$ cat src/rtl/tty_uart_rx.sv
// 8N1 serial receiver: synchronises the pad, samples each bit at its midpoint and
// emits the byte with a one-cycle strobe, or a one-cycle frame_err if the stop bit reads low.
module tty_uart_rx #(
  parameter int CLK_FREQ  = 100000000,
  parameter int BAUD_RATE = 230400
) (
  input  logic       clk,
  input  logic       rst,
  input  logic       pad,
  output logic [7:0] data,
  output logic       strobe,
  output logic       frame_err
);

  localparam int DIV  = (CLK_FREQ + BAUD_RATE / 2) / BAUD_RATE;
  localparam int HALF = DIV / 2;
  localparam int CW   = $clog2(DIV);

  localparam logic [2:0] S_IDLE  = 3'd0;
  localparam logic [2:0] S_START = 3'd1;
  localparam logic [2:0] S_DATA  = 3'd2;
  localparam logic [2:0] S_STOP  = 3'd3;
  localparam logic [2:0] S_BREAK = 3'd4;

  logic          pad_meta_q, pad_s_q;
  logic [2:0]    state_q, state_d;
  logic [CW-1:0] cnt_q, cnt_d;
  logic [2:0]    bitn_q, bitn_d;
  logic [7:0]    sh_q, sh_d;
  logic [7:0]    data_q, data_d;
  logic          strobe_q, strobe_d;
  logic          ferr_q, ferr_d;
  logic          tick;

  assign tick      = (cnt_q == '0);
  assign data      = data_q;
  assign strobe    = strobe_q;
  assign frame_err = ferr_q;

  always_comb begin
    state_d  = state_q;
    cnt_d    = cnt_q;
    bitn_d   = bitn_q;
    sh_d     = sh_q;
    data_d   = data_q;
    strobe_d = 1'b0;
    ferr_d   = 1'b0;
    case (state_q)
      S_IDLE: begin
        if (!pad_s_q) begin
          state_d = S_START;
          cnt_d   = CW'(HALF - 1);
        end
      end
      S_START: begin
        if (tick) begin
          // A start bit that has gone high again by mid-bit was only a glitch.
          if (!pad_s_q) begin
            state_d = S_DATA;
            cnt_d   = CW'(DIV - 1);
            bitn_d  = 3'd0;
          end else begin
            state_d = S_IDLE;
          end
        end else begin
          cnt_d = cnt_q - CW'(1);
        end
      end
      S_DATA: begin
        if (tick) begin
          sh_d   = {pad_s_q, sh_q[7:1]};
          bitn_d = bitn_q + 3'd1;
          cnt_d  = CW'(DIV - 1);
          if (bitn_q == 3'd7) state_d = S_STOP;
        end else begin
          cnt_d = cnt_q - CW'(1);
        end
      end
      S_STOP: begin
        if (tick) begin
          if (pad_s_q) begin
            data_d   = sh_q;
            strobe_d = 1'b1;
            state_d  = S_IDLE;
          end else begin
            ferr_d  = 1'b1;
            state_d = S_BREAK;
          end
        end else begin
          cnt_d = cnt_q - CW'(1);
        end
      end
      S_BREAK: begin
        // A line held low must return high before a new start bit is accepted.
        if (pad_s_q) state_d = S_IDLE;
      end
      default: state_d = S_IDLE;
    endcase
  end

  always_ff @(posedge clk) begin
    if (rst) begin
      pad_meta_q <= 1'b1;
      pad_s_q    <= 1'b1;
      state_q    <= S_IDLE;
      cnt_q      <= '0;
      bitn_q     <= 3'd0;
      sh_q       <= 8'h00;
      data_q     <= 8'h00;
      strobe_q   <= 1'b0;
      ferr_q     <= 1'b0;
    end else begin
      pad_meta_q <= pad;
      pad_s_q    <= pad_meta_q;
      state_q    <= state_d;
      cnt_q      <= cnt_d;
      bitn_q     <= bitn_d;
      sh_q       <= sh_d;
      data_q     <= data_d;
      strobe_q   <= strobe_d;
      ferr_q     <= ferr_d;
    end
  end

endmodule

$ cat config.mk
export PLATFORM = ihp-sg13g2
export DESIGN_NAME = tty_uart_rx
export DESIGN_NICKNAME = d
export VERILOG_FILES = /design/src/rtl/tty_uart_rx.sv
export SDC_FILE = /design/constraint.sdc
export NUM_CORES = 1
export LEC_CHECK = 0
export BUFFER_PORTS_ARGS = -buffer_cell sg13g2_buf_4
export CORE_ASPECT_RATIO = 0.75
export CORE_UTILIZATION = 59
export DETAILED_ROUTE_END_ITERATION = 7
export PLACE_DENSITY = 0.91
export SYNTH_ARGS = -nofsm -noshare
export SYNTH_HDL_FRONTEND = slang
export SYNTH_SLANG_ARGS = --single-unit
$ cat constraint.sdc
create_clock -name clk -period 1.3 [get_ports clk]
set_input_delay 0.13 -clock clk [delete_from_list [all_inputs] [get_ports clk]]
set_output_delay 0.13 -clock clk [all_outputs]
set_load 0.005 [all_outputs]
==> impl_metrics.env, run 1 <==
export IMPL_place_gp_congestion=0.450
export IMPL_h_tree_depth=3
export IMPL_cp_max_fo=6
export IMPL_ant_nets=0
export IMPL_grt_pass1_vias=1445
export IMPL_rows=16
export IMPL_grt_ovfl_total=0
export IMPL_min_from="pad"
export IMPL_n_tap_cell=0
export IMPL_setup_viol=0
export IMPL_wl_um=4890
export IMPL_ctsHoldBuffers=0
export IMPL_insertion_delay_ns=0.22
export IMPL_end_kind="register"
export IMPL_pin_count=13
export IMPL_synth_warnings=1
export IMPL_cts_resized_gates=0
export IMPL_powerDensity_mw_per_mm2=597
export IMPL_power_leakage_nw=103
export IMPL_min_period_ns=1.19
export IMPL_required_ns=1.40
export IMPL_setup_tns_ns=0
export IMPL_clk_pin_slew_ns=0.04
export IMPL_avgSynthCellArea_um2=17.2
export IMPL_critPathLaunchType="register"
export IMPL_yosysTopAreaCell="dfrbpq_1"
export IMPL_multi_input_area_mm2=0.00133
export IMPL_drive_above_1_share=0.115
export IMPL_grt_pass1_wl_um=8320
export IMPL_criticalPathCategory="reg2reg"
export IMPL_num_nets_final=253
export IMPL_finalPower_mw=2.26
export IMPL_drt_pass1_iter_count=4
export IMPL_post_route_period_util=0.916
export IMPL_drc=0
export IMPL_synth_most_common_cell="dfrbpq_1"
export IMPL_regArea_mm2=0.00171
export IMPL_port_buffers=12
export IMPL_die_area_mm2=0.0119
export IMPL_postSynthCellCount=187
export IMPL_finalHoldViolCount=0
export IMPL_initialDrtViolationCount=83
export IMPL_cts_buffer_depth=2
export IMPL_die_h_um=98.9
export IMPL_drv_slew=0
export IMPL_core_area_mm2=0.00511
export IMPL_outcome="complete, no violations"
export IMPL_fmax_mhz=840
export IMPL_peakVddDrop_mv=5.23
export IMPL_grt_max_degree=9
export IMPL_cts_buffers=9
export IMPL_whs_ns=0.0969
export IMPL_post_cts_setup_buffers=0
export IMPL_yosys_top_cells_count="35 x dfrbpq_1, 22 x nand2_1, 19 x a21oi_1"
export IMPL_via_count=1397
export IMPL_ys_flop_type="dfrbpq_1"
export IMPL_syn_to_final_growth_pct=18.2
export IMPL_synth_area_leaders="dfrbpq_1 53%, mux2_1 5.7%, a21oi_1 5.4%, nand2_1 5.0%, o21ai_1 3.7%"
export IMPL_worstMarginPinSlew_ns=0.298
export IMPL_ys_seq_elements=35
export IMPL_gr_usage_all_layers=0.0639
export IMPL_maxSlewHeadroom=0.881
export IMPL_hp_class="in2reg"
export IMPL_cts_num_sinks=35
export IMPL_yosysTopAreaCellShare=0.535
export IMPL_diodes=0
export IMPL_wl_per_cell_um=19.3
export IMPL_skew_ns=0.00609
export IMPL_arrival_ns=1.29
export IMPL_n_fill_cell=228
export IMPL_synthesis_area_mm2=0.00321
export IMPL_maxCapViolations=0
export IMPL_fp_dieW_um=120
export IMPL_vias_per_cell=5.52
export IMPL_rsz0062_at_grt="false"
export IMPL_ys_seq_area_frac=0.535
export IMPL_hpwl_um=3710
export IMPL_cts_tree="done"
export IMPL_clk_root_buffer_cell="buf_4"
export IMPL_initial_core_util=0.628
export IMPL_ys_types=30
export IMPL_critPathLaunch="cnt_q[3]"
export IMPL_drv_fanout=0
export IMPL_r2r_start="cnt_q[3]"
export IMPL_antenna_found_initial=0
[metal layers]
layer,global-route usage,routed length (um)
Metal2,0.148,2340
Metal3,0.111,2360
Metal4,0.000818,186
Metal5,0,4
[where the power goes]
group          switching (mW)  internal (mW)
registers              0.0235           1.49
clock network           0.253          0.265
logic                   0.147         0.0830
[worst max-delay path, cell delays in order (launching register included)]
cell	delay (ns)
dfrbpq_1	0.23
nor3_2	0.16
and3_2	0.21
nand3_1	0.10
buf_1	0.13
mux2_1	0.15
and2_1	0.09
[flip-flops by register name (all words and copies together), names as in the netlist]
register and count:
bitn_q 3, cnt_q 9, data 8, frame_err 1, pad_meta_q 1, pad_s_q 1, sh_q 8, state_q 3
strobe 1
[through the flow]
step | worst slack [ns] | instance area (um2) | util | std cells
finish | 0.109 | 3790 | 0.742 | 253
global route | 0.00734 | 3790 | 0.742 | 253
CTS | 0.0646 | 3790 | 0.742 | 253
detailed placement | 0.0680 | 3630 | 0.711 | 239
global placement | 0.120 | 3630 | 0.711 | 239
floorplan | 0.155 | 3450 | - | 221
[layout make-up]
cell class / instances / share of cell area
clock buffers: 9 / 0.0344
inverters: 7 / 0.0100
flip-flops and latches: 35 / 0.452
tie cells: 35 / 0.0670
repair buffers: 28 / 0.0789
multi-input cells: 134 / 0.350
clock inverters: 5 / 0.00718
[cell usage in the layout, fill, tap and decap left out, drive strengths merged, types with 5 or more instances in the layout]
| cell | Yosys | routed |
|---|---|---|
| a21oi | 19 | 19 |
| and2 | 10 | 10 |
| buf | 9 | 37 |
| dfrbpq | 35 | 35 |
| inv | 7 | 12 |
| mux2 | 10 | 10 |
| nand2 | 22 | 22 |
| nand2b | 5 | 5 |
| nor2 | 12 | 12 |
| nor3 | 15 | 15 |
| o21ai | 13 | 13 |
| tiehi | 1 | 35 |
[logic make-up after synthesis]
group           count (synthesis)  share of synthesized area
xor+xnor                        1                    0.00452
other cells                     1                    0.00226
flops                          35                      0.535
simple gates                   86                      0.243
buf+inv                        17                     0.0492
mux                            10                     0.0566
compound gates                 37                      0.110
[worst paths after layout]
path | slack, ns | cells past startpoint | to
hold reg to reg | 0.29 | 1 | pad_s_q
setup / recovery | 0.11 | 6 | data[1]
setup reg to reg | 0.11 | 6 | data[1]
hold / removal | 0.1 | 2 | pad_meta_q
Note: power is estimated with default switching activity, not from simulation.
==> run 2, diff against run 1 <==
--- a/config.mk
+++ b/config.mk
@@ -7,9 +7,9 @@
 export LEC_CHECK = 0
 export BUFFER_PORTS_ARGS = -buffer_cell sg13g2_buf_4
 export CORE_ASPECT_RATIO = 0.75
-export CORE_UTILIZATION = 59
+export CORE_UTILIZATION = 48
 export DETAILED_ROUTE_END_ITERATION = 7
-export PLACE_DENSITY = 0.91
+export PLACE_DENSITY = 0.78
 export SYNTH_ARGS = -nofsm -noshare
 export SYNTH_HDL_FRONTEND = slang
 export SYNTH_SLANG_ARGS = --single-unit
==> run 2 against run 1 <==
Net effect: first-iteration DRC count increased by 71%; global-route usage decreased by 0.73 points; clock power increased by 0.8%; total power increased by 0.31%; die area increased by 15%; sequential share of layout area decreased by 0.26 points; register-to-register slack about the same; clock-buffer cell count unchanged; cell area increased by 0.57%; cell count increased by 1.2%.
==> impl_metrics.env, run 2 (synthesis results as in run 1) <==
export IMPL_wl_metal4_um=54
export IMPL_drv_slew=0
export IMPL_arrival_ns=1.31
export IMPL_power_leakage_nw=179
export IMPL_critPathLaunchType="register"
export IMPL_ant_nets=0
export IMPL_critPathMaxStageDelay_ns=0.22
export IMPL_hpwl_um=3800
export IMPL_n_tap_cell=0
export IMPL_grt_ovfl_total=0
export IMPL_final_util=0.596
export IMPL_pin_count=13
export IMPL_initial_core_util=0.501
export IMPL_place_gp_congestion=0.453
export IMPL_cts_num_sinks=35
export IMPL_largest_register_ffs=9
export IMPL_cts_buffer_depth=2
export IMPL_h_tree_depth=3
export IMPL_regArea_mm2=0.00171
export IMPL_rows=18
export IMPL_outcome="complete, no violations"
export IMPL_port_buffers=12
export IMPL_rsz0062_at_grt="false"
export IMPL_min_period_ns=1.20
export IMPL_maxSlewHeadroom=0.919
export IMPL_powerDensity_mw_per_mm2=595
export IMPL_cts_buffers=9
export IMPL_core_area_mm2=0.00640
export IMPL_post_route_period_util=0.926
export IMPL_cp_slowest_cell="dfrbpq_1"
export IMPL_clk_pin_slew_ns=0.04
export IMPL_gr_usage_all_layers=0.0565
export IMPL_hp_class="in2reg"
export IMPL_diodes=0
export IMPL_grt_max_degree=9
export IMPL_maxCapViolations=0
export IMPL_fin_ws_ns=0.0964
export IMPL_required_ns=1.41
export IMPL_clockPowerShare=0.230
export IMPL_antenna_found_initial=0
export IMPL_end_kind="register"
export IMPL_grt_pass1_vias=1430
export IMPL_die_h_um=106
export IMPL_setup_viol=0
export IMPL_peakVddDrop_mv=3.22
export IMPL_place_ws_ns=0.0482
export IMPL_vias_per_cell=5.55
export IMPL_dr_wl_metal3_um=2440
export IMPL_fp_dieW_um=129
export IMPL_criticalPathCategory="reg2reg"
export IMPL_place_area_mm2=0.00365
export IMPL_worstMarginPinSlew_ns=0.203
export IMPL_drive_above_1_share=0.113
export IMPL_drc=0
export IMPL_finalHoldViolCount=0
export IMPL_stdcell_area_mm2=0.00381
export IMPL_via_count=1421
export IMPL_drt_pass1_iter_count=4
export IMPL_path_cells="nor3_2 -> and3_2 -> nand3_1 -> buf_2 -> mux2_1 -> and2_1"
export IMPL_n_fill_cell=344
export IMPL_die_area_mm2=0.0137
export IMPL_num_nets_final=256
export IMPL_skew_ns=0.00260
export IMPL_ctsHoldBuffers=0
export IMPL_cts_tree="done"
export IMPL_cp_max_fo=6
export IMPL_drv_fanout=0
export IMPL_fmax_mhz=831
export IMPL_multi_input_area_mm2=0.00133
export IMPL_syn_to_final_growth_pct=18.9
export IMPL_layout_common_cells="35 x dfrbpq_1, 35 x tiehi, 22 x nand2_1, 22 x buf_4, 19 x a21oi_1"
export IMPL_combPwrFrac=0.103
export IMPL_clk_root_buffer_cell="buf_4"
export IMPL_power_switching_mw=0.427
export IMPL_regMostFlops="cnt_q"
export IMPL_grt_pass1_wl_um=8310
export IMPL_p_int_mw=1.84
export IMPL_wl_um=5110
export IMPL_wl_metal2_um=2600
export IMPL_initialDrtViolationCount=142
export IMPL_p_seq_frac=0.667
export IMPL_insertion_delay_ns=0.22
export IMPL_switching_share=0.188
export IMPL_wl_per_cell_um=20.0
export IMPL_setup_tns_ns=0
[run 2: changes by cell type in the layout (fill, tap and decap cells not counted), sizes merged]
cell  change
buf       +3
[run 2: worst paths after layout]
path	start	end	slack (ns)	depth (start not counted)
worst max-delay path	cnt_q[3]	data[7]	0.1	6
worst min-delay path	pad	pad_meta_q	0.09	2
worst max register to register	cnt_q[3]	data[7]	0.1	6
worst min register to register	pad_meta_q	pad_s_q	0.30	1
[run 2: final cells by class]
class | count | area share
flip-flops and latches | 35 | 0.450
multi-input cells | 134 | 0.348
repair buffers | 31 | 0.0842
clock inverters | 5 | 0.00714
inverters | 7 | 0.00999
tie cells | 35 | 0.0666
clock buffers | 9 | 0.0343
[run 2: metrics by stage]
step | std cells | power, mW | hold WS (ns)
floorplan | 221 | 1.72 | 0.235
global placement | 241 | 1.75 | 0.273
detailed placement | 241 | 1.75 | 0.282
CTS | 255 | 2.28 | 0.0740
global route | 256 | 2.37 | 0.0560
finish | 256 | 2.27 | 0.0851
[run 2: critical path, delay by kind of cell, from the launching register on]
kind / cells / cell delay [ns]
muxes: 1 / 0.14
and+or+nand+nor: 4 / 0.56
buffers and inverters: 1 / 0.15
DFF: 1 / 0.22
[run 2: what timing repair did]
item / 4_1_cts / 5_1_grt
resized for setup: 0 / 2
setup endpoints to repair: 0 / 10
setup buffers: 0 / 1
[run 2: power groups by stage]
| stage | Clock (mW) | Sequential (mW) | Combinational (mW) |
|---|---|---|---|
| floorplan | 0 | 1.53 | 0.195 |
| global placement | 0 | 1.53 | 0.218 |
| detailed placement | 0 | 1.53 | 0.223 |
| CTS | 0.543 | 1.51 | 0.224 |
| global route | 0.587 | 1.52 | 0.264 |
| finish | 0.522 | 1.51 | 0.234 |
[run 2: per-layer routing]
layer,part of all wire,up-vias,GRT usage
Metal1,-,766,-
Metal2,0.51,632,0.131
Metal3,0.48,21,0.0984
Metal4,0.011,2,0
Metal5,0.0035,-,0
==> run 3, diff against run 2 <==
--- a/config.mk
+++ b/config.mk
@@ -10,6 +10,7 @@
 export CORE_UTILIZATION = 48
 export DETAILED_ROUTE_END_ITERATION = 7
 export PLACE_DENSITY = 0.78
+export RECOVER_POWER = 100
 export SYNTH_ARGS = -nofsm -noshare
 export SYNTH_HDL_FRONTEND = slang
 export SYNTH_SLANG_ARGS = --single-unit
==> run 3 against run 2 <==
Net effect: sequential cell count did not move; utilization fell by 0.17 points; clock skew rose by 0.00051 ns; setup slack improved by 0.0059 ns; highest routed layer is now Metal4; largest cell class unchanged; wire length rose by 0.22%; non-clock buffer count did not move; sequential power barely moved; critical endpoint is now data[3]; clock-buffer cell count did not move; via count barely moved; critical path depth did not move; global-route usage did not move.
==> impl_metrics.env, run 3 (synthesis results as in run 1) <==
export IMPL_outcome="complete, no violations"
export IMPL_hp_class="in2reg"
export IMPL_required_ns=1.41
export IMPL_cts_num_sinks=35
export IMPL_end_kind="register"
export IMPL_via_count=1420
export IMPL_hpwl_um=3800
export IMPL_setup_tns_ns=0
export IMPL_criticalPathCategory="reg2reg"
export IMPL_critPathLaunchType="register"
export IMPL_regMostFlops="cnt_q"
export IMPL_post_route_period_util=0.921
export IMPL_wl_um=5120
export IMPL_drt_pass1_iter_count=4
export IMPL_largest_register_ffs=9
export IMPL_powerDensity_mw_per_mm2=597
export IMPL_die_h_um=106
export IMPL_wl_per_cell_um=20.0
export IMPL_grt_ovfl_total=0
export IMPL_syn_to_final_growth_pct=18.6
export IMPL_grt_max_degree=9
export IMPL_diodes=0
export IMPL_clk_root_buffer_cell="buf_4"
export IMPL_grt_pass1_vias=1430
export IMPL_h_tree_depth=3
export IMPL_maxCapViolations=0
export IMPL_drive_above_1_share=0.0664
export IMPL_layout_common_cells="35 x dfrbpq_1, 35 x tiehi, 22 x nand2_1, 19 x a21oi_1, 18 x buf_1"
export IMPL_cts_buffers=9
export IMPL_fp_dieW_um=129
export IMPL_insertion_delay_ns=0.22
export IMPL_drv_fanout=0
export IMPL_num_nets_final=256
export IMPL_setup_viol=0
export IMPL_port_buffers=12
export IMPL_skew_ns=0.00311
export IMPL_place_gp_congestion=0.453
export IMPL_cp_max_fo=6
export IMPL_n_tap_cell=0
export IMPL_antenna_found_initial=0
export IMPL_whs_ns=0.0855
export IMPL_initial_core_util=0.501
export IMPL_grt_pass1_wl_um=8310
export IMPL_power_leakage_nw=177
export IMPL_rows=18
export IMPL_arrival_ns=1.31
export IMPL_min_period_ns=1.20
export IMPL_gr_usage_all_layers=0.0565
export IMPL_pin_count=13
export IMPL_fmax_mhz=835
export IMPL_die_area_mm2=0.0137
export IMPL_worstMarginPinSlew_ns=0.204
export IMPL_vias_per_cell=5.55
export IMPL_core_area_mm2=0.00640
export IMPL_ant_nets=0
export IMPL_drc=0
export IMPL_cts_tree="done"
export IMPL_finalHoldViolCount=0
export IMPL_maxSlewHeadroom=0.919
export IMPL_peakVddDrop_mv=3.21
export IMPL_rsz0062_at_grt="false"
export IMPL_cts_buffer_depth=2
export IMPL_clk_pin_slew_ns=0.04
export IMPL_initialDrtViolationCount=158
export IMPL_drv_slew=0
-- run 3: cell count changes in the layout (fill, tap and decap cells not counted), sizes merged --
| cell | before | now |
|---|---|---|
| buf | 40 | 30 |
| dlygate4sd2 | 0 | 10 |
-- run 3: report_power, final --
part	internal (mW)	switching (mW)	total, mW
Combinational	0.0860	0.145	0.231
Clock	0.265	0.259	0.524
Sequential	1.49	0.0228	1.51
Total	1.84	0.426	2.27
-- run 3: final cells by class --
cell class              instances  area, um2
clock inverters                 5       27.2
clock buffers                   9        131
multi-input cells             134       1320
repair buffers                 31        314
tie cells                      35        254
inverters                       7       38.1
fillers                       346       2600
flip-flops and latches         35       1710
-- run 3: worst max-delay path, cell delays in order, from the launching register on --
cell and delay [ns]:
dfrbpq_1 0.23, nor3_2 0.14, and3_2 0.21, nand3_1 0.12
buf_2 0.15, mux2_1 0.15, and2_1 0.08
-- run 3: worst paths after layout --
kind                            cells after the start       start         end  slack, ns
worst max-delay path                                6    cnt_q[3]     data[3]       0.10
worst min-delay path                                2         pad  pad_meta_q       0.09
worst max register to register                      6    cnt_q[3]     data[3]       0.10
worst min register to register                      1  pad_meta_q     pad_s_q       0.29
-- run 3: timing repair --
| item | in CTS | in global routing |
|---|---|---|
| setup endpoints to repair | 0 | 10 |
| hold buffers | 0 | 0 |
| setup buffers | 0 | 1 |
| resized for setup | 0 | 2 |
-- run 3: through the flow --
stage	area (um2)	total power, mW	setup WS [ns]	utilization	cells
after floorplan	3450	1.72	0.155	-	221
after global placement	3650	1.75	0.125	0.570	241
after detailed placement	3650	1.75	0.0482	0.570	241
after CTS	3800	2.28	0.0340	0.594	255
after global routing	3800	2.36	0.0113	0.594	256
final	3800	2.27	0.102	0.594	256
-- run 3: routing by layer --
metal   vias to the layer above  part of all wire  GRT usage  wire, um
Metal1                      767                 -          -         -
Metal4                        0             0.021          0       108
Metal5                        -                 0          0         0
Metal2                      625              0.49      0.131      2530
Metal3                       28              0.49     0.0984      2490
